==> src/rtl/key_debounce_pkg.sv <==
// Shared device constants for the key peripheral: register offsets, key count
// and the read-word packing helpers used by the bridge-facing logic.
package key_debounce_pkg;

  localparam int NUM_KEYS = 8;

  localparam logic ADDR_STATUS = 1'b0;
  localparam logic ADDR_IEN    = 1'b1;

  typedef logic [NUM_KEYS-1:0] key_vec_t;

  function automatic logic [31:0] status_word(input key_vec_t ev, input key_vec_t st);
    return {16'b0, ev, st};
  endfunction

  function automatic logic [31:0] ien_word(input key_vec_t ien);
    return {24'b0, ien};
  endfunction

endpackage

==> src/rtl/key_debounce_filter.sv <==
// Single-key filter: 2-flop synchronizer, saturating-free debounce counter,
// accepted (stable) level and a combinational press pulse on acceptance.
module key_filter #(
  parameter int DEBOUNCE_MAX = 500000,
  parameter int CNT_W        = 20
) (
  input  logic clk_i,
  input  logic rst_i,
  input  logic key_n_i,
  output logic stable_o,
  output logic press_o
);

  localparam logic [CNT_W-1:0] CNT_LAST = CNT_W'(DEBOUNCE_MAX - 1);

  logic [1:0]       sync_q;
  logic [CNT_W-1:0] cnt_q, cnt_d;
  logic             stable_q, stable_d;
  logic             sync_lvl;
  logic             mismatch;
  logic             accept;

  // Synchronized level, inverted so that 1 means pressed.
  assign sync_lvl = ~sync_q[1];

  always_comb begin
    mismatch = sync_lvl ^ stable_q;
    accept   = mismatch && (cnt_q == CNT_LAST);
    cnt_d    = (mismatch && !accept) ? cnt_q + CNT_W'(1) : '0;
    stable_d = accept ? sync_lvl : stable_q;
    press_o  = accept && sync_lvl;
  end

  always_ff @(posedge clk_i) begin
    if (rst_i) begin
      sync_q   <= '1;
      cnt_q    <= '0;
      stable_q <= 1'b0;
    end else begin
      sync_q   <= {sync_q[0], key_n_i};
      cnt_q    <= cnt_d;
      stable_q <= stable_d;
    end
  end

  assign stable_o = stable_q;

endmodule

==> src/rtl/key_debounce.sv <==
// Eight-key debounce peripheral: per-key filters, sticky press events with
// write-1-to-clear, interrupt enable register and a registered interrupt.
module key_debounce
  import key_debounce_pkg::*;
#(
  parameter int DEBOUNCE_MAX = 500000,
  parameter int CNT_W        = 20
) (
  input  logic                clk,
  input  logic                reset,
  input  logic [NUM_KEYS-1:0] user_key,
  input  logic                addr,
  input  logic                we,
  input  logic [31:0]         in,
  output logic [31:0]         out,
  output logic                int_req
);

  key_vec_t stable;
  key_vec_t press;
  key_vec_t event_q, event_d;
  key_vec_t ien_q, ien_d;
  key_vec_t clr_mask;
  logic     int_req_q;
  logic     unused_in_hi;

  genvar g;
  for (g = 0; g < NUM_KEYS; g++) begin : g_key
    key_filter #(
      .DEBOUNCE_MAX(DEBOUNCE_MAX),
      .CNT_W       (CNT_W)
    ) u_filter (
      .clk_i   (clk),
      .rst_i   (reset),
      .key_n_i (user_key[g]),
      .stable_o(stable[g]),
      .press_o (press[g])
    );
  end

  assign unused_in_hi = ^in[31:2*NUM_KEYS];

  // Press is OR-ed in after the clear so a same-edge set beats W1C.
  always_comb begin
    clr_mask = (we && addr == ADDR_STATUS) ? in[2*NUM_KEYS-1:NUM_KEYS] : '0;
    event_d  = (event_q & ~clr_mask) | press;
    ien_d    = (we && addr == ADDR_IEN) ? in[NUM_KEYS-1:0] : ien_q;
  end

  always_ff @(posedge clk) begin
    if (reset) begin
      event_q   <= '0;
      ien_q     <= '0;
      int_req_q <= 1'b0;
    end else begin
      event_q   <= event_d;
      ien_q     <= ien_d;
      int_req_q <= |(event_q & ien_q);
    end
  end

  always_comb begin
    out = (addr == ADDR_IEN) ? ien_word(ien_q) : status_word(event_q, stable);
  end

  assign int_req = int_req_q;

endmodule

==> config.mk <==
export PLATFORM = asap7
export DESIGN_NAME = key_debounce
export DESIGN_NICKNAME = d
export VERILOG_FILES = /design/src/rtl/key_debounce_pkg.sv /design/src/rtl/key_debounce_filter.sv /design/src/rtl/key_debounce.sv
export SDC_FILE = /design/constraint.sdc
export NUM_CORES = 1
export LEC_CHECK = 0
export ABC_CLOCK_PERIOD_IN_PS = 391
export BUFFER_PORTS_ARGS = -buffer_cell BUFx2_ASAP7_75t_R
export CAP_MARGIN = 20
export CORE_ASPECT_RATIO = 1.4
export CORE_MARGIN = 1
export CORE_UTILIZATION = 45
export CORNER = TC
export DETAILED_ROUTE_END_ITERATION = 8
export PLACE_DENSITY = 0.68
export SLEW_MARGIN = 20
export SYNTH_ARGS = -nofsm -noshare
export SYNTH_HDL_FRONTEND = slang
export SYNTH_HIERARCHICAL = 1
export SYNTH_MINIMUM_KEEP_SIZE = 0
export SYNTH_SLANG_ARGS = --single-unit
export TNS_END_PERCENT = 20
==> constraint.sdc <==
# times in ps, capacitances in fF
create_clock -name clk -period 391 [get_ports clk]
set_input_delay 0 -clock clk [delete_from_list [all_inputs] [get_ports clk]]
set_output_delay 0 -clock clk [all_outputs]
set_load 0.5 [all_outputs]
==> asap7_excerpts/config.mk <==
# From asap7/config.mk (excerpt)
# A value set with ?= is a default, which the design's own settings replace.
export DONT_USE_CELLS          = *x1p*_ASAP7* *xp*_ASAP7*
export DONT_USE_CELLS          += SDF* ICG*
export MIN_ROUTING_LAYER       ?= M2
export MIN_CLK_ROUTING_LAYER   ?= M4
export MAX_ROUTING_LAYER       ?= M7
==> asap7_excerpts/tech.lef <==
# From asap7/lef/asap7_tech_1x_201209.lef (excerpt)
LAYER M2
  TYPE ROUTING ;
  DIRECTION HORIZONTAL ;
  WIDTH 0.018 ;
  PITCH 0.045 0.036 ;
END M2
LAYER M3
  TYPE ROUTING ;
  DIRECTION VERTICAL ;
  PITCH 0.036 ;
  WIDTH 0.018 ;
END M3
LAYER M4
  TYPE ROUTING ;
  DIRECTION HORIZONTAL ;
  PITCH 0.048 ;
  WIDTH 0.024 ;
END M4
LAYER M5
  TYPE ROUTING ;
  DIRECTION VERTICAL ;
  PITCH 0.048 ;
  WIDTH 0.024 ;
END M5
LAYER M6
  TYPE ROUTING ;
  DIRECTION HORIZONTAL ;
  PITCH 0.064 ;
  WIDTH 0.032 ;
END M6
LAYER M7
  TYPE ROUTING ;
  DIRECTION VERTICAL ;
  PITCH 0.064 ;
  WIDTH 0.032 ;
  TYPE ROUTING ;
  DIRECTION VERTICAL ;
END M7
# From asap7/lef/asap7sc7p5t_28_R_1x_220121a.lef (excerpt)
SITE asap7sc7p5t
  CLASS CORE ;
  SIZE 0.054 BY 0.270 ;
END asap7sc7p5t
==> asap7_excerpts/setRC.tcl <==
# From asap7/setRC.tcl (excerpt)
# kohm/um and fF/um, for estimates until the routed wires are extracted.
set_layer_rc -layer M2 -resistance 4.62311E-02 -capacitance 1.84542E-01
set_layer_rc -layer M3 -resistance 3.63251E-02 -capacitance 1.53955E-01
set_layer_rc -layer M4 -resistance 2.03083E-02 -capacitance 1.89434E-01
set_layer_rc -layer M5 -resistance 1.93005E-02 -capacitance 1.71593E-01
set_layer_rc -layer M6 -resistance 1.18619E-02 -capacitance 1.76146E-01
set_layer_rc -layer M7 -resistance 1.25311E-02 -capacitance 1.47030E-01
set_wire_rc -signal -resistance 3.23151E-02 -capacitance 1.73323E-01
set_wire_rc -clock -resistance 5.13971E-02 -capacitance 1.44549E-01
==> asap7_excerpts/cells.lib <==
/* Parts of the Liberty data used for synthesis and timing (excerpt, values as in the source). It
   holds, for a selection of cell families, the type with the most instances after synthesis of the
   first run. Some cells of the worst setup path after layout of the first run are included. Delay
   tables are given for some arcs of that path. Where several tables fit an arc's edges, the slowest
   sets its delay; tables that set no delay on this path are left out. All files have the units and
   conditions of the first. Other cells, attributes and tables are omitted. */
/* asap7/lib/NLDM/asap7sc7p5t_SEQ_RVT_TT_nldm_220123.lib */
library (asap7sc7p5t_SEQ_RVT_TT_nldm_220123) {
  delay_model : table_lookup;
  capacitive_load_unit (1,ff);
  leakage_power_unit : "1pW";
  time_unit : "1ps";
  voltage_unit : "1V";
  nom_temperature : 25;
  nom_voltage : 0.7;
  operating_conditions (PVT_0P7V_25C) {
    process : 1;
    temperature : 25;
    voltage : 0.7;
  }
  cell (DFFHQNx1_ASAP7_75t_R) {
    area : 0.2916;
    leakage_power () {
      value : 229.737;
    }
    pin (QN) {
      direction : output;
      function : "IQN";
    }
    pin (CLK) {
      direction : input;
      capacitance : 0.474736;
      rise_capacitance : 0.474467;
      fall_capacitance : 0.474736;
    }
    pin (D) {
      direction : input;
      capacitance : 0.558822;
      rise_capacitance : 0.558822;
      fall_capacitance : 0.555706;
    }
    ff (IQN,IQNN) {
      clocked_on : "CLK";
      next_state : "!D";
    }
  }
}
/* asap7/lib/NLDM/asap7sc7p5t_SIMPLE_RVT_TT_nldm_211120.lib.gz */
library (asap7sc7p5t_SIMPLE_RVT_TT_nldm_211120) {
  lu_table_template (delay_template_7x7_x1) {
    variable_1 : input_net_transition;
    variable_2 : total_output_net_capacitance;
  }
  cell (AND2x2_ASAP7_75t_R) {
    area : 0.08748;
    pin (Y) {
      direction : output;
      function : "(A * B)";
      timing () {
        related_pin : "A";
        timing_sense : positive_unate;
        timing_type : combinational;
        cell_fall (delay_template_7x7_x1) {
          index_1 ("5, 10, 20, 40, 80, 160, 320");
          index_2 ("1.44, 2.88, 5.76, 11.52, 23.04, 46.08, 92.16");
          values ( \
            "19.9919, 23.1239, 28.4419, 38.1415, 57.0317, 94.551, 169.473", \
            "21.725, 24.9537, 30.1952, 40.002, 58.8645, 96.4032, 171.287", \
            "25.4196, 28.5315, 33.8085, 43.554, 62.4467, 99.9708, 174.893", \
            "32.0602, 35.2617, 40.5906, 50.3558, 69.2527, 106.786, 181.715", \
            "42.0096, 45.4473, 51.0381, 60.9304, 79.8153, 117.313, 192.227", \
            "56.0245, 59.8294, 65.762, 75.786, 94.7709, 132.358, 207.182", \
            "75.3548, 79.7091, 86.2756, 96.7841, 115.751, 153.2, 228.1" \
          );
        }
      }
    }
    pin (A) {
      direction : input;
      capacitance : 0.483326;
      rise_capacitance : 0.483326;
      fall_capacitance : 0.470103;
    }
    pin (B) {
      direction : input;
      capacitance : 0.526322;
      rise_capacitance : 0.526025;
      fall_capacitance : 0.526322;
    }
  }
  cell (AND3x1_ASAP7_75t_R) {
    area : 0.08748;
    leakage_power () {
      value : 100.76;
    }
    pin (Y) {
      direction : output;
      function : "(A * B * C)";
    }
    pin (A) {
      direction : input;
      capacitance : 0.589755;
      rise_capacitance : 0.589102;
      fall_capacitance : 0.589755;
    }
    pin (B) {
      direction : input;
      capacitance : 0.553015;
      rise_capacitance : 0.553015;
      fall_capacitance : 0.541101;
    }
    pin (C) {
      direction : input;
      capacitance : 0.55229;
      rise_capacitance : 0.55229;
      fall_capacitance : 0.539277;
    }
  }
  cell (NAND2x1_ASAP7_75t_R) {
    area : 0.08748;
    leakage_power () {
      value : 91.2355;
    }
    pin (Y) {
      direction : output;
      function : "(!A) + (!B)";
    }
    pin (A) {
      direction : input;
      capacitance : 0.990183;
      rise_capacitance : 0.990183;
      fall_capacitance : 0.953971;
    }
    pin (B) {
      direction : input;
      capacitance : 0.990331;
      rise_capacitance : 0.988843;
      fall_capacitance : 0.990331;
    }
  }
  cell (OR5x1_ASAP7_75t_R) {
    area : 0.11664;
    pin (Y) {
      direction : output;
      function : "(A) + (B) + (C) + (D) + (E)";
      timing () {
        related_pin : "E";
        timing_sense : positive_unate;
        timing_type : combinational;
        cell_fall (delay_template_7x7_x1) {
          index_1 ("5, 10, 20, 40, 80, 160, 320");
          index_2 ("0.72, 1.44, 2.88, 5.76, 11.52, 23.04, 46.08");
          values ( \
            "45.4282, 49.9858, 57.2298, 69.0952, 89.6148, 127.793, 202.651", \
            "46.5301, 51.051, 58.3369, 70.1981, 90.7104, 128.885, 203.747", \
            "48.4148, 52.9409, 60.2208, 72.0801, 92.6114, 130.787, 205.631", \
            "51.6454, 56.1852, 63.4548, 75.3126, 95.836, 134.026, 208.878", \
            "56.4926, 61.1164, 68.4875, 80.4544, 101.062, 139.182, 214.048", \
            "62.7173, 67.5539, 75.1443, 87.3886, 108.389, 146.953, 221.826", \
            "71.0968, 76.2651, 84.3625, 97.1768, 118.579, 157.382, 232.573" \
          );
        }
      }
    }
    pin (A) {
      direction : input;
      capacitance : 0.516661;
      rise_capacitance : 0.516661;
      fall_capacitance : 0.515297;
    }
    pin (B) {
      direction : input;
      capacitance : 0.469667;
      rise_capacitance : 0.458156;
      fall_capacitance : 0.469667;
    }
    pin (C) {
      direction : input;
      capacitance : 0.468006;
      rise_capacitance : 0.456165;
      fall_capacitance : 0.468006;
    }
    pin (D) {
      direction : input;
      capacitance : 0.468636;
      rise_capacitance : 0.457041;
      fall_capacitance : 0.468636;
    }
    pin (E) {
      direction : input;
      capacitance : 0.505944;
      rise_capacitance : 0.493509;
      fall_capacitance : 0.505944;
    }
  }
  cell (XOR2x2_ASAP7_75t_R) {
    area : 0.16038;
    pin (Y) {
      direction : output;
      function : "(A * !B) + (!A * B)";
      timing () {
        related_pin : "B";
        timing_sense : positive_unate;
        timing_type : combinational;
        when : "!A";
        cell_fall (delay_template_7x7_x1) {
          index_1 ("5, 10, 20, 40, 80, 160, 320");
          index_2 ("1.44, 2.88, 5.76, 11.52, 23.04, 46.08, 92.16");
          values ( \
            "26.3163, 29.9413, 35.8471, 46.0976, 65.2589, 102.847, 177.77", \
            "27.651, 31.2675, 37.1848, 47.4353, 66.589, 104.188, 179.11", \
            "30.3008, 33.9203, 39.8273, 50.0869, 69.2423, 106.842, 181.77", \
            "35.2004, 38.8317, 44.7506, 55.0237, 74.188, 111.751, 186.679", \
            "42.8682, 46.6986, 52.813, 63.2617, 82.516, 120.114, 195.041", \
            "54.2925, 58.3857, 64.789, 75.5366, 94.9384, 132.657, 207.524", \
            "70.1534, 74.7262, 81.6988, 92.8974, 112.552, 150.291, 225.404" \
          );
        }
      }
    }
    pin (A) {
      direction : input;
      capacitance : 0.920837;
      rise_capacitance : 0.839147;
      fall_capacitance : 0.920837;
    }
    pin (B) {
      direction : input;
      capacitance : 0.972031;
      rise_capacitance : 0.972031;
      fall_capacitance : 0.964337;
    }
  }
}
Cells and area after synthesis of the first run, for the excerpt's cell types
{"cell": "DFFHQNx1", "n": 201, "area_um2": 58.612}
{"cell": "NAND2x1", "n": 152, "area_um2": 13.297}
{"cell": "AND3x1", "n": 120, "area_um2": 10.498}
{"cell": "XOR2x2", "n": 40, "area_um2": 6.415}
{"cell": "OR5x1", "n": 40, "area_um2": 4.666}
{"cell": "AND2x2", "n": 25, "area_um2": 2.187}
{"cell": "other types (20)", "n": 400, "area_um2": 37.995}
{"cell": "total", "n": 978, "area_um2": 133.669}

Cell delays on the worst setup path of the routed design of the first run
With extracted wires. A load is pins plus wire; the timer also models wire resistance, so a delay can differ from the table's value at that load.
{"block": "layout_launch", "path_type": "flip-flop to flip-flop", "launch_clock_arrival_ps": 95.9}
{"cell": "DFFHQNx1", "arc": "CLK -> QN", "edges": "rise -> fall", "input_wire_delay_ps": 0.0, "input_slew_ps": 15.7, "fanout": 3, "load_cap_fF": 3.07, "cell_delay_ps": 63.2}
{"cell": "XOR2x2", "arc": "B -> Y", "edges": "fall -> fall", "input_wire_delay_ps": 0.4, "input_slew_ps": 36.8, "fanout": 3, "load_cap_fF": 2.03, "cell_delay_ps": 35.8}
{"cell": "OR5x1", "arc": "E -> Y", "edges": "fall -> fall", "input_wire_delay_ps": 0.3, "input_slew_ps": 14.4, "fanout": 1, "load_cap_fF": 0.59, "cell_delay_ps": 46.5}
{"cell": "OR5x1", "arc": "E -> Y", "edges": "fall -> fall", "input_wire_delay_ps": 0.0, "input_slew_ps": 15.0, "fanout": 3, "load_cap_fF": 2.54, "cell_delay_ps": 57.3}
{"cell": "AND3x1", "arc": "C -> Y", "edges": "fall -> fall", "input_wire_delay_ps": 0.4, "input_slew_ps": 30.3, "fanout": 20, "load_cap_fF": 15.04, "cell_delay_ps": 69.1}
{"cell": "AND2x2", "arc": "A -> Y", "edges": "fall -> fall", "input_wire_delay_ps": 3.2, "input_slew_ps": 112.4, "fanout": 1, "load_cap_fF": 0.67, "cell_delay_ps": 45.8}
{"block": "layout_path_end", "arrival_time_ps": 418.1, "t_required_ps": 477.5, "path_slack_ps": 59.4}

==> impl_metrics.tcl, run 1 <==
set metrics [dict create \
    status "completed" \
    reg2reg_depth 5 \
    finalSetupViolations 0 \
    nNetsFinal 1180 \
    start_util 0.454 \
    tightest_slew_ps 149 \
    grt_first_pass_wirelength_mm 3.69 \
    numCtsBuffers 24 \
    grt_pass1_vias 8593 \
    ios 77 \
    slew_headroom 0.535 \
    hold_viol 0 \
    hold_path.class "input pin to flip-flop" \
    synth_area_um2 134 \
    die_area_um2 371 \
    wl_mm 2.21 \
    grt_overflow_total 0 \
    arrival_ps 418 \
    num_vias 8707 \
    dr.pass1.iters 4 \
    grt_use_total 0.0709 \
    numClockSinks 201 \
    syn_avg_cell_area_um2 0.137 \
    yosysWarnings 40 \
    yosysUniqueCellTypes 26 \
    grt_max_degree 25 \
    cts_max_path_buffers 3 \
    drc 0 \
    drive_gt1_frac 0.327 \
    cts_tree "built" \
    drt_iter0_drc 159 \
    crit_path_end_kind "flip-flop" \
    via_per_inst 6.68 \
    drv_cap 0 \
    synth-async-reset-ratio 0 \
    syn_to_final_growth_pct 14.1 \
    wl_per_cell_um 1.70 \
    clk_pin_slew_ps 16 \
    antenna_left 0 \
    ctsResizeCount 0 \
    clock_latency_ps 96 \
    cp_max_fo 20 \
    ys_ff_latch 201 \
    path_class "flip-flop to flip-flop" \
    required_ps 477 \
    core-area_um2 294 \
    numPortBuffers 44 \
    rsz0062_at_grt "false" \
    finalSetupTns_ps 0 \
    start_kind "flip-flop" \
    finalPower_mw 1.18 \
    peakVddDrop_uv 2580 \
    hold-path-cell-count 6 \
    gp_congestion 0.556 \
    holdWs_ps 5.37 \
    power_density_mw_per_mm2 7720 \
    dp_cells 1141 \
    h-tree-depth 1 \
    synthFlopType "DFFHQNx1" \
    synth_seq_area_share 0.438 \
    synthCells 978 \
    antenna_cells 0 \
    p_leak_nw 138 \
    clock_skew_ps 7.65 \
    dp_hpwl_mm 1.50 \
    cts_root_buf "BUFx4" \
    period_minus_slack_ps 332 \
    max_freq_mhz 3020 \
    num_rows 75 \
    drv_slew 0 \
    fp.dieW_um 16.6 \
    timing.final.crit_share 0.848 \
    die_h_um 22.4 \
    layout.cells.non_filler 1303 \
]
worst max-delay path, cell delays in order (launching register included):
cell      delay (ps)
DFFHQNx1          63
XOR2x2            36
OR5x1             47
OR5x1             57
AND3x1            69
AND2x2            46
cell families (layout without fill, tap and decap cells):
family          after synthesis  count (layout)  share of synthesized area
compound gates               68              68                     0.0672
xor+xnor                     40              40                     0.0480
buf+inv                     113             273                     0.0552
flops                       201             201                      0.438
other cells                   1              16                   0.000327
simple gates                555             555                      0.391
Yosys cell counts (9+ instances only):
cell type,number,area (µm²)
NAND2x1,152,13.3
AND2x2,25,2.19
BUFx6f,9,1.31
OAI21x1,32,3.73
INVx1,66,2.89
OR5x1,40,4.67
BUFx2,32,2.33
OR3x1,64,5.60
XOR2x2,40,6.42
OA211x2,16,1.87
OR4x1,57,5.82
DFFHQNx1,201,58.6
AND3x1,120,10.5
OR2x2,56,4.90
AND2x4,16,2.33
layout by cell type (no fill, tap or decap):
| cell type | count |
|---|---|
| AND2x2 | 25 |
| AND2x4 | 16 |
| AND3x1 | 120 |
| AND3x2 | 8 |
| AO31x2 | 8 |
| AOI21x1 | 8 |
| BUFx10 | 2 |
| BUFx2 | 171 |
| BUFx24 | 1 |
| BUFx4 | 3 |
| BUFx4f | 8 |
| BUFx8 | 21 |
| DFFHQNx1 | 201 |
| INVx1 | 66 |
| INVx2 | 1 |
| NAND2x1 | 152 |
| NAND2x2 | 1 |
| NOR2x1 | 8 |
| NOR3x1 | 8 |
| OA211x2 | 16 |
| OAI21x1 | 32 |
| OAI22x1 | 4 |
| OR2x2 | 56 |
| OR3x1 | 64 |
| OR4x1 | 57 |
| OR5x1 | 40 |
| TIELOx1 | 16 |
| XOR2x2 | 40 |
power by group:
part / switching (mW) / total (mW) / internal (mW)
Sequential: 0.00497 / 0.620 / 0.615
Combinational: 0.0222 / 0.0475 / 0.0252
Clock: 0.212 / 0.510 / 0.298
Total: 0.240 / 1.18 / 0.938
final cells by class:
| class | count | area (µm²) |
|---|---|---|
| tap | 150 | 4.37 |
| fill | 1525 | 142 |
| multi-input combinational | 663 | 67.6 |
| tie | 16 | 0.700 |
| inverter | 67 | 2.95 |
| clock buffer | 43 | 6.34 |
| sequential | 201 | 58.6 |
| timing repair buffer | 163 | 11.9 |
state kept, by name, indices dropped and copies added, names as in the netlist:
signal	flops
event_q	8
int_req	1
g_key.u_filter/cnt_q	160
g_key.u_filter/stable_o	8
g_key.u_filter/sync_q	16
ien_q	8
path summary, 6_finish.rpt:
kind / startpoint / slack, ps / endpoint
worst max-delay path: g_key[7].u_filter/stable_o / 59 / g_key[7].u_filter/cnt_q[1]
worst min-delay path: in[0] / 5 / ien_q[0]
worst max register to register: g_key[7].u_filter/stable_o / 59 / g_key[7].u_filter/cnt_q[1]
worst min register to register: g_key[7].u_filter/sync_q[0] / 40 / g_key[7].u_filter/sync_q[1]
stage by stage:
step            util  instance area, µm²  worst slack (ps)
2_1_floorplan      -                 134              86.8
3_3_place_gp   0.467                 137              62.3
3_5_place_dp   0.467                 137              61.5
4_1_cts        0.518                 152              59.8
5_1_grt        0.518                 152              48.9
6_report       0.518                 152              59.4
per-layer routing:
layer  up-vias  routed length (µm)  global-route usage
M7           -                   0                   0
M4          46                 140              0.0157
M6           0                   0                   0
M1        3665                   -                   -
M5           0                  54              0.0170
M2        4707                 873               0.152
M3         289                1140               0.158
what timing repair did:
action                                 CTS  global route
setup buffers                            0             0
endpoints found under the hold margin   32             1
hold buffers                           118             1
Power figures use the tool's default switching activity.
==> run 2: changes to the inputs <==
--- a/config.mk
+++ b/config.mk
@@ -5,7 +5,8 @@
 export SDC_FILE = /design/constraint.sdc
 export NUM_CORES = 1
 export LEC_CHECK = 0
-export ABC_CLOCK_PERIOD_IN_PS = 391
+export ABC_AREA = 1
+export ABC_CLOCK_PERIOD_IN_PS = 330
 export BUFFER_PORTS_ARGS = -buffer_cell BUFx2_ASAP7_75t_R
 export CAP_MARGIN = 20
 export CORE_ASPECT_RATIO = 1.4
@@ -13,7 +14,7 @@
 export CORE_UTILIZATION = 45
 export CORNER = TC
 export DETAILED_ROUTE_END_ITERATION = 8
-export PLACE_DENSITY = 0.68
+export PLACE_DENSITY = 0.67
 export SLEW_MARGIN = 20
 export SYNTH_ARGS = -nofsm -noshare
 export SYNTH_HDL_FRONTEND = slang
==> constraint.sdc (replaced) <==
# times in ps, capacitances in fF
create_clock -name clk -period 330 [get_ports clk]
set_input_delay 0 -clock clk [delete_from_list [all_inputs] [get_ports clk]]
set_output_delay 0 -clock clk [all_outputs]
set_load 0.5 [all_outputs]
==> impl_metrics.tcl, run 2 <==
set metrics [dict create \
    via_per_inst 6.05 \
    ios 77 \
    fp.dieW_um 19.0 \
    cts_tree "built" \
    yosysMostFrequentCell "NOR2x1" \
    h-tree-depth 1 \
    cts_max_path_buffers 3 \
    synthTopCellsByCount "251 x NOR2x1, 201 x DFFHQNx1, 176 x NAND2x1" \
    clk_pin_slew_ps 17 \
    arrival_ps 340 \
    pwr-share-comb 0.051 \
    drt_iter0_drc 185 \
    switching_share 0.216 \
    power.switching_mw 0.289 \
    layout_commonest_cell "NOR2x1" \
    finalSetupTns_ps 0 \
    largest_reg_flops 160 \
    ys_ff_latch 201 \
    cts_root_buf "BUFx8" \
    syn_to_final_growth_pct 9.65 \
    hold-path-cell-count 5 \
    status "completed" \
    max_freq_mhz 3610 \
    mostFrequentLayoutCells "251 x NOR2x1, 201 x DFFHQNx1, 176 x NAND2x1, 155 x BUFx2, 122 x INVx1" \
    numCtsBuffers 13 \
    drv_cap 0 \
    start_kind "flip-flop" \
    seqPwrFrac 0.548 \
    clock_skew_ps 5.85 \
    p_leak_nw 163 \
    synth_top_area_share 0.323 \
    power_density_mw_per_mm2 6740 \
    rsz0062_at_grt "false" \
    p_clk_frac 0.401 \
    synthCells 1387 \
    wl_mm 2.79 \
    ctsResizeCount 0 \
    die_h_um 25.8 \
    period_minus_slack_ps 277 \
    slew_headroom 0.732 \
    die_area_um2 488 \
    synth_top_cell_by_area "DFFHQNx1" \
    grt_max_degree 25 \
    drv_slew 0 \
    synth-async-reset-ratio 0 \
    start_util 0.457 \
    hold_viol 0 \
    drive_gt1_frac 0.320 \
    timing.final.crit_share 0.839 \
    clock_latency_ps 79 \
    tightest_slew_ps 85.6 \
    path_class "flip-flop to flip-flop" \
    regMostFlops "g_key.u_filter/cnt_q" \
    antenna_left 0 \
    crit_path_end_kind "flip-flop" \
    required_ps 394 \
    yosys-top-cells-area "DFFHQNx1 32%, NOR2x1 12%, NAND2x1 8.5%" \
    synth_area_um2 181 \
    grt_overflow_total 0 \
    wl_per_cell_um 1.64 \
    peakVddDrop_uv 3190 \
    antenna_cells 0 \
    synthFlopType "DFFHQNx1" \
    numClockSinks 201 \
    grt_first_pass_wirelength_mm 4.74 \
    grt_use_total 0.0713 \
    num_vias 10300 \
    finalSetupViolations 0 \
    nNetsFinal 1572 \
    drc 0 \
    dp_hpwl_mm 2.14 \
    syn_avg_cell_area_um2 0.131 \
    finalPower_mw 1.34 \
    reg_top3 "g_key.u_filter/cnt_q (160), g_key.u_filter/sync_q (16)" \
    gp_congestion 0.548 \
    p_int_mw 1.05 \
    grt_pass1_vias 10600 \
    reg2reg_depth 7 \
    synth_seq_area_share 0.323 \
    yosysUniqueCellTypes 24 \
    r2r_slack_ps 53 \
    hold_path.class "input pin to flip-flop" \
    cp_max_fo 16 \
    yosysWarnings 40 \
    core-area_um2 397 \
    holdWs_ps 8.40 \
    dr.pass1.iters 4 \
    numPortBuffers 44 \
    num_rows 87 \
]
-- run 2: cell count changes after synthesis, moves of 56 or more --
cell	before	now
NOR2x1	8	251
AND3x1	120	0
NOR2x2	0	88
AOI21x1	8	81
NAND3x1	0	72
OR3x1	64	0
OR4x1	57	0
INVx1	66	122
-- run 2: layout make-up --
type	count	area [µm²]
Timing Repair Buffer	165	12.6
Fill cell	2027	198
Inverter	130	5.80
Tie cell	16	0.700
Tap cell	174	5.07
Sequential cell	201	58.6
Clock buffer	21	4.67
Multi-Input combinational cell	1001	111
-- run 2: worst paths after layout --
kind,startpoint,to
max,g_key[4].u_filter/cnt_q[0],g_key[4].u_filter/cnt_q[16]
min,reset,g_key[2].u_filter/stable_o
max reg2reg,g_key[4].u_filter/cnt_q[0],g_key[4].u_filter/cnt_q[16]
min reg2reg,g_key[5].u_filter/sync_q[0],g_key[5].u_filter/sync_q[1]
-- run 2: logic make-up (layout without fill, tap and decap cells) --
group | count (synthesis) | after routing | share of synthesized area
simple gates | 716 | 716 | 0.416
flops | 201 | 201 | 0.323
compound gates | 189 | 189 | 0.113
buf+inv | 184 | 316 | 0.0626
xor+xnor | 96 | 96 | 0.0849
other cells | 1 | 16 | 0.000241
-- run 2: per-layer routing --
metal	up-vias	share of wire	routed length (µm)	global-route usage
M1	4551	-	-	-
M2	5518	0.42	1160	0.160
M3	221	0.52	1450	0.157
M4	41	0.052	144	0.0137
M5	0	0.015	41	0.0109
M6	0	0	0	0
M7	-	0	0	0
-- run 2: worst max-delay path, cell delays in order (launching register included) --
cell	delay [ps]
DFFHQNx1	67
NOR2x2	26
NAND2x2	27
NOR2x1	18
NAND2x1	22
OAI21x1	31
BUFx6f	43
AOI21x1	19
-- run 2: timing repair --
item                      in CTS  in global routing
hold buffers                 107                  0
setup buffers                  0                  0
hold endpoints to repair      37                  0
-- run 2: per-stage QoR --
step                       util  worst slack, ps  cell area [µm²]  cells
after floorplan               -             97.4              182   1402
after global placement    0.469             55.8              186   1580
after detailed placement  0.469             53.5              186   1580
after CTS                 0.501             54.5              199   1708
after global routing      0.501             44.2              199   1708
final                     0.501             53.1              199   1708
-- run 2: power groups by stage --
stage / clock network (mW) / registers (mW) / logic, mW
2_1_floorplan: 0 / 0.757 / 0.0412
3_3_place_gp: 0 / 0.758 / 0.0494
3_5_place_dp: 0 / 0.758 / 0.0496
4_1_cts: 0.549 / 0.735 / 0.0683
5_1_grt: 0.569 / 0.733 / 0.0721
6_report: 0.537 / 0.735 / 0.0686
==> run 3: changes to the inputs <==
--- a/config.mk
+++ b/config.mk
@@ -6,7 +6,7 @@
 export NUM_CORES = 1
 export LEC_CHECK = 0
 export ABC_AREA = 1
-export ABC_CLOCK_PERIOD_IN_PS = 330
+export ABC_CLOCK_PERIOD_IN_PS = 235
 export BUFFER_PORTS_ARGS = -buffer_cell BUFx2_ASAP7_75t_R
 export CAP_MARGIN = 20
 export CORE_ASPECT_RATIO = 1.4
@@ -14,7 +14,7 @@
 export CORE_UTILIZATION = 45
 export CORNER = TC
 export DETAILED_ROUTE_END_ITERATION = 8
-export PLACE_DENSITY = 0.67
+export PLACE_DENSITY = 0.69
 export SLEW_MARGIN = 20
 export SYNTH_ARGS = -nofsm -noshare
 export SYNTH_HDL_FRONTEND = slang
==> constraint.sdc (replaced) <==
# times in ps, capacitances in fF
create_clock -name clk -period 235 [get_ports clk]
set_input_delay 0 -clock clk [delete_from_list [all_inputs] [get_ports clk]]
set_output_delay 0 -clock clk [all_outputs]
set_load 0.5 [all_outputs]
==> impl_metrics.tcl, run 3 (synthesis results as in run 2) <==
set metrics [dict create \
    rsz0062_at_grt "true" \
    required_ps 301 \
    seqPwrFrac 0.549 \
    rr_endpoint "g_key[4].u_filter/cnt_q[16]" \
    clk_pin_slew_ps 17 \
    switching_share 0.220 \
    period_minus_slack_ps 232 \
    p_clk_frac 0.394 \
    route.m4.wl_um 134 \
    drc 0 \
    start_util 0.457 \
    cp-endpoint "g_key[4].u_filter/cnt_q[16]" \
    arrival_ps 297 \
    numPortBuffers 44 \
    largest_reg_flops 160 \
    r2r_slack_ps 3 \
    grt_use_total 0.0739 \
    dr.pass1.iters 4 \
    ios 77 \
    cp_slowest_stage_delay_ps 64 \
    h-tree-depth 1 \
    drt_iter0_drc 133 \
    antenna_cells 0 \
    grt_overflow_total 0 \
    max_freq_mhz 4320 \
    num_vias 11200 \
    path_class "flip-flop to flip-flop" \
    power_density_mw_per_mm2 8630 \
    fp.dieW_um 19.0 \
    crit_path_end_kind "flip-flop" \
    wl_mm 2.92 \
    wl_m3_mm 1.59 \
    r2r_start "g_key[4].u_filter/cnt_q[3]" \
    crit_top_cell "NOR2x1" \
    crit_chain "NOR2x1 -> NAND2x2 -> NOR2x1 -> NAND2x1 -> OAI21x1 -> BUFx6f -> AOI21x1" \
    p_int_mw 1.46 \
    cts_root_buf "BUFx8" \
    core-area_um2 397 \
    finalPower_mw 1.88 \
    regMostFlops "g_key.u_filter/cnt_q" \
    reg_top3 "g_key.u_filter/cnt_q (160), g_key.u_filter/sync_q (16)" \
    reg2reg_depth 7 \
    cts_tree "built" \
    cts_max_path_buffers 3 \
    timing.final.crit_share 0.985 \
    syn_to_final_growth_pct 19.9 \
    drv_slew 0 \
    tightest_slew_ps 85.8 \
    start_kind "flip-flop" \
    grt_max_degree 23 \
    grt_pass1_vias 11400 \
    hold_viol 0 \
    clock_latency_ps 82 \
    drt-m2-wl_mm 1.14 \
    crit_slowest_cell "DFFHQNx1" \
    cp_max_fo 5 \
    via_per_inst 5.85 \
    gp_congestion 0.555 \
    nNetsFinal 1779 \
    finalSetupViolations 0 \
    numCtsBuffers 13 \
    p_leak_nw 207 \
    final_area_um2 218 \
    pwr-share-comb 0.057 \
    hold_path.class "input pin to flip-flop" \
    status "completed" \
    layout_commonest_cell "NOR2x1" \
    clock_skew_ps 7.72 \
    dp_hpwl_mm 2.34 \
    peakVddDrop_uv 6190 \
    drive_gt1_frac 0.402 \
    startpoint "g_key[4].u_filter/cnt_q[3]" \
    die_h_um 25.8 \
    mostFrequentLayoutCells "251 x NOR2x1, 201 x DFFHQNx1, 201 x BUFx3, 176 x NAND2x1, 155 x BUFx2" \
    num_rows 87 \
    die_area_um2 488 \
    drv_cap 0 \
    numClockSinks 201 \
    wl_per_cell_um 1.52 \
    slew_headroom 0.732 \
    antenna_left 0 \
    power.switching_mw 0.414 \
    place_area_um2 203 \
    grt_first_pass_wirelength_mm 4.90 \
    hold-path-cell-count 7 \
]
run 3: worst min path at each step:
stage                 from                     endpoint  slack (ps)
2_1_floorplan        reset   g_key[0].u_filter/stable_o          -5
3_3_place_gp   user_key[0]  g_key[0].u_filter/sync_q[0]          26
6_report            in[12]                   event_q[4]           6
5_1_grt             in[12]                   event_q[4]           5
4_1_cts             in[13]                   event_q[5]           2
3_5_place_dp   user_key[6]  g_key[6].u_filter/sync_q[0]          27
run 3: per-layer routing:
metal  up-vias  part of all wire  global-route usage
M5           0             0.017              0.0137
M3         226              0.54               0.172
M1        4964                 -                   -
M2        5972              0.39               0.155
M4          28             0.046              0.0120
M7           -                 0                   0
M6           0                 0                   0
run 3: power by group through the flow:
stage               clock [mW]  sequential (mW)  combinational (mW)
floorplan                    0             1.06              0.0578
global placement             0             1.06              0.0765
detailed placement           0             1.06              0.0767
CTS                      0.754             1.03               0.105
global route             0.784             1.03               0.113
finish                   0.739             1.03               0.107
run 3: final cells by class:
type	count	area, µm²
Clock buffer	18	4.32
Clock inverter	2	0.219
Fill cell	2013	180
Inverter	130	5.83
Multi-Input combinational cell	1001	111
Sequential cell	201	58.6
Tap cell	174	5.07
Tie cell	16	0.700
Timing Repair Buffer	372	31.4
run 3: worst max-delay path, delay by kind of cell, from the launching register on:
kind	cells	cell delay, ps
flip-flops	1	64
AO/OA/AOI/OAI	2	39
AND/OR/NAND/NOR	4	79
buffers and inverters	1	30
run 3: per-stage QoR:
stage                     utilization  setup WS, ps  hold slack (ps)  setup TNS [ps]  std cells
final                           0.548          3.47             6.30               0       1914
after global routing            0.548         -4.46             4.66           -38.0       1914
after CTS                       0.543         0.725             1.96               0       1897
after detailed placement        0.512        0.0906             26.5               0       1768
after global placement          0.512          4.74             26.4               0       1768
after floorplan                     -          2.43            -5.29               0       1402
run 3: repair_timing:
item                                   4_1_cts  5_1_grt
hold buffers                               109        0
resized for setup                            0       14
setup buffers                                0       16
setup endpoints to repair                    0       86
endpoints found under the hold margin       41        0
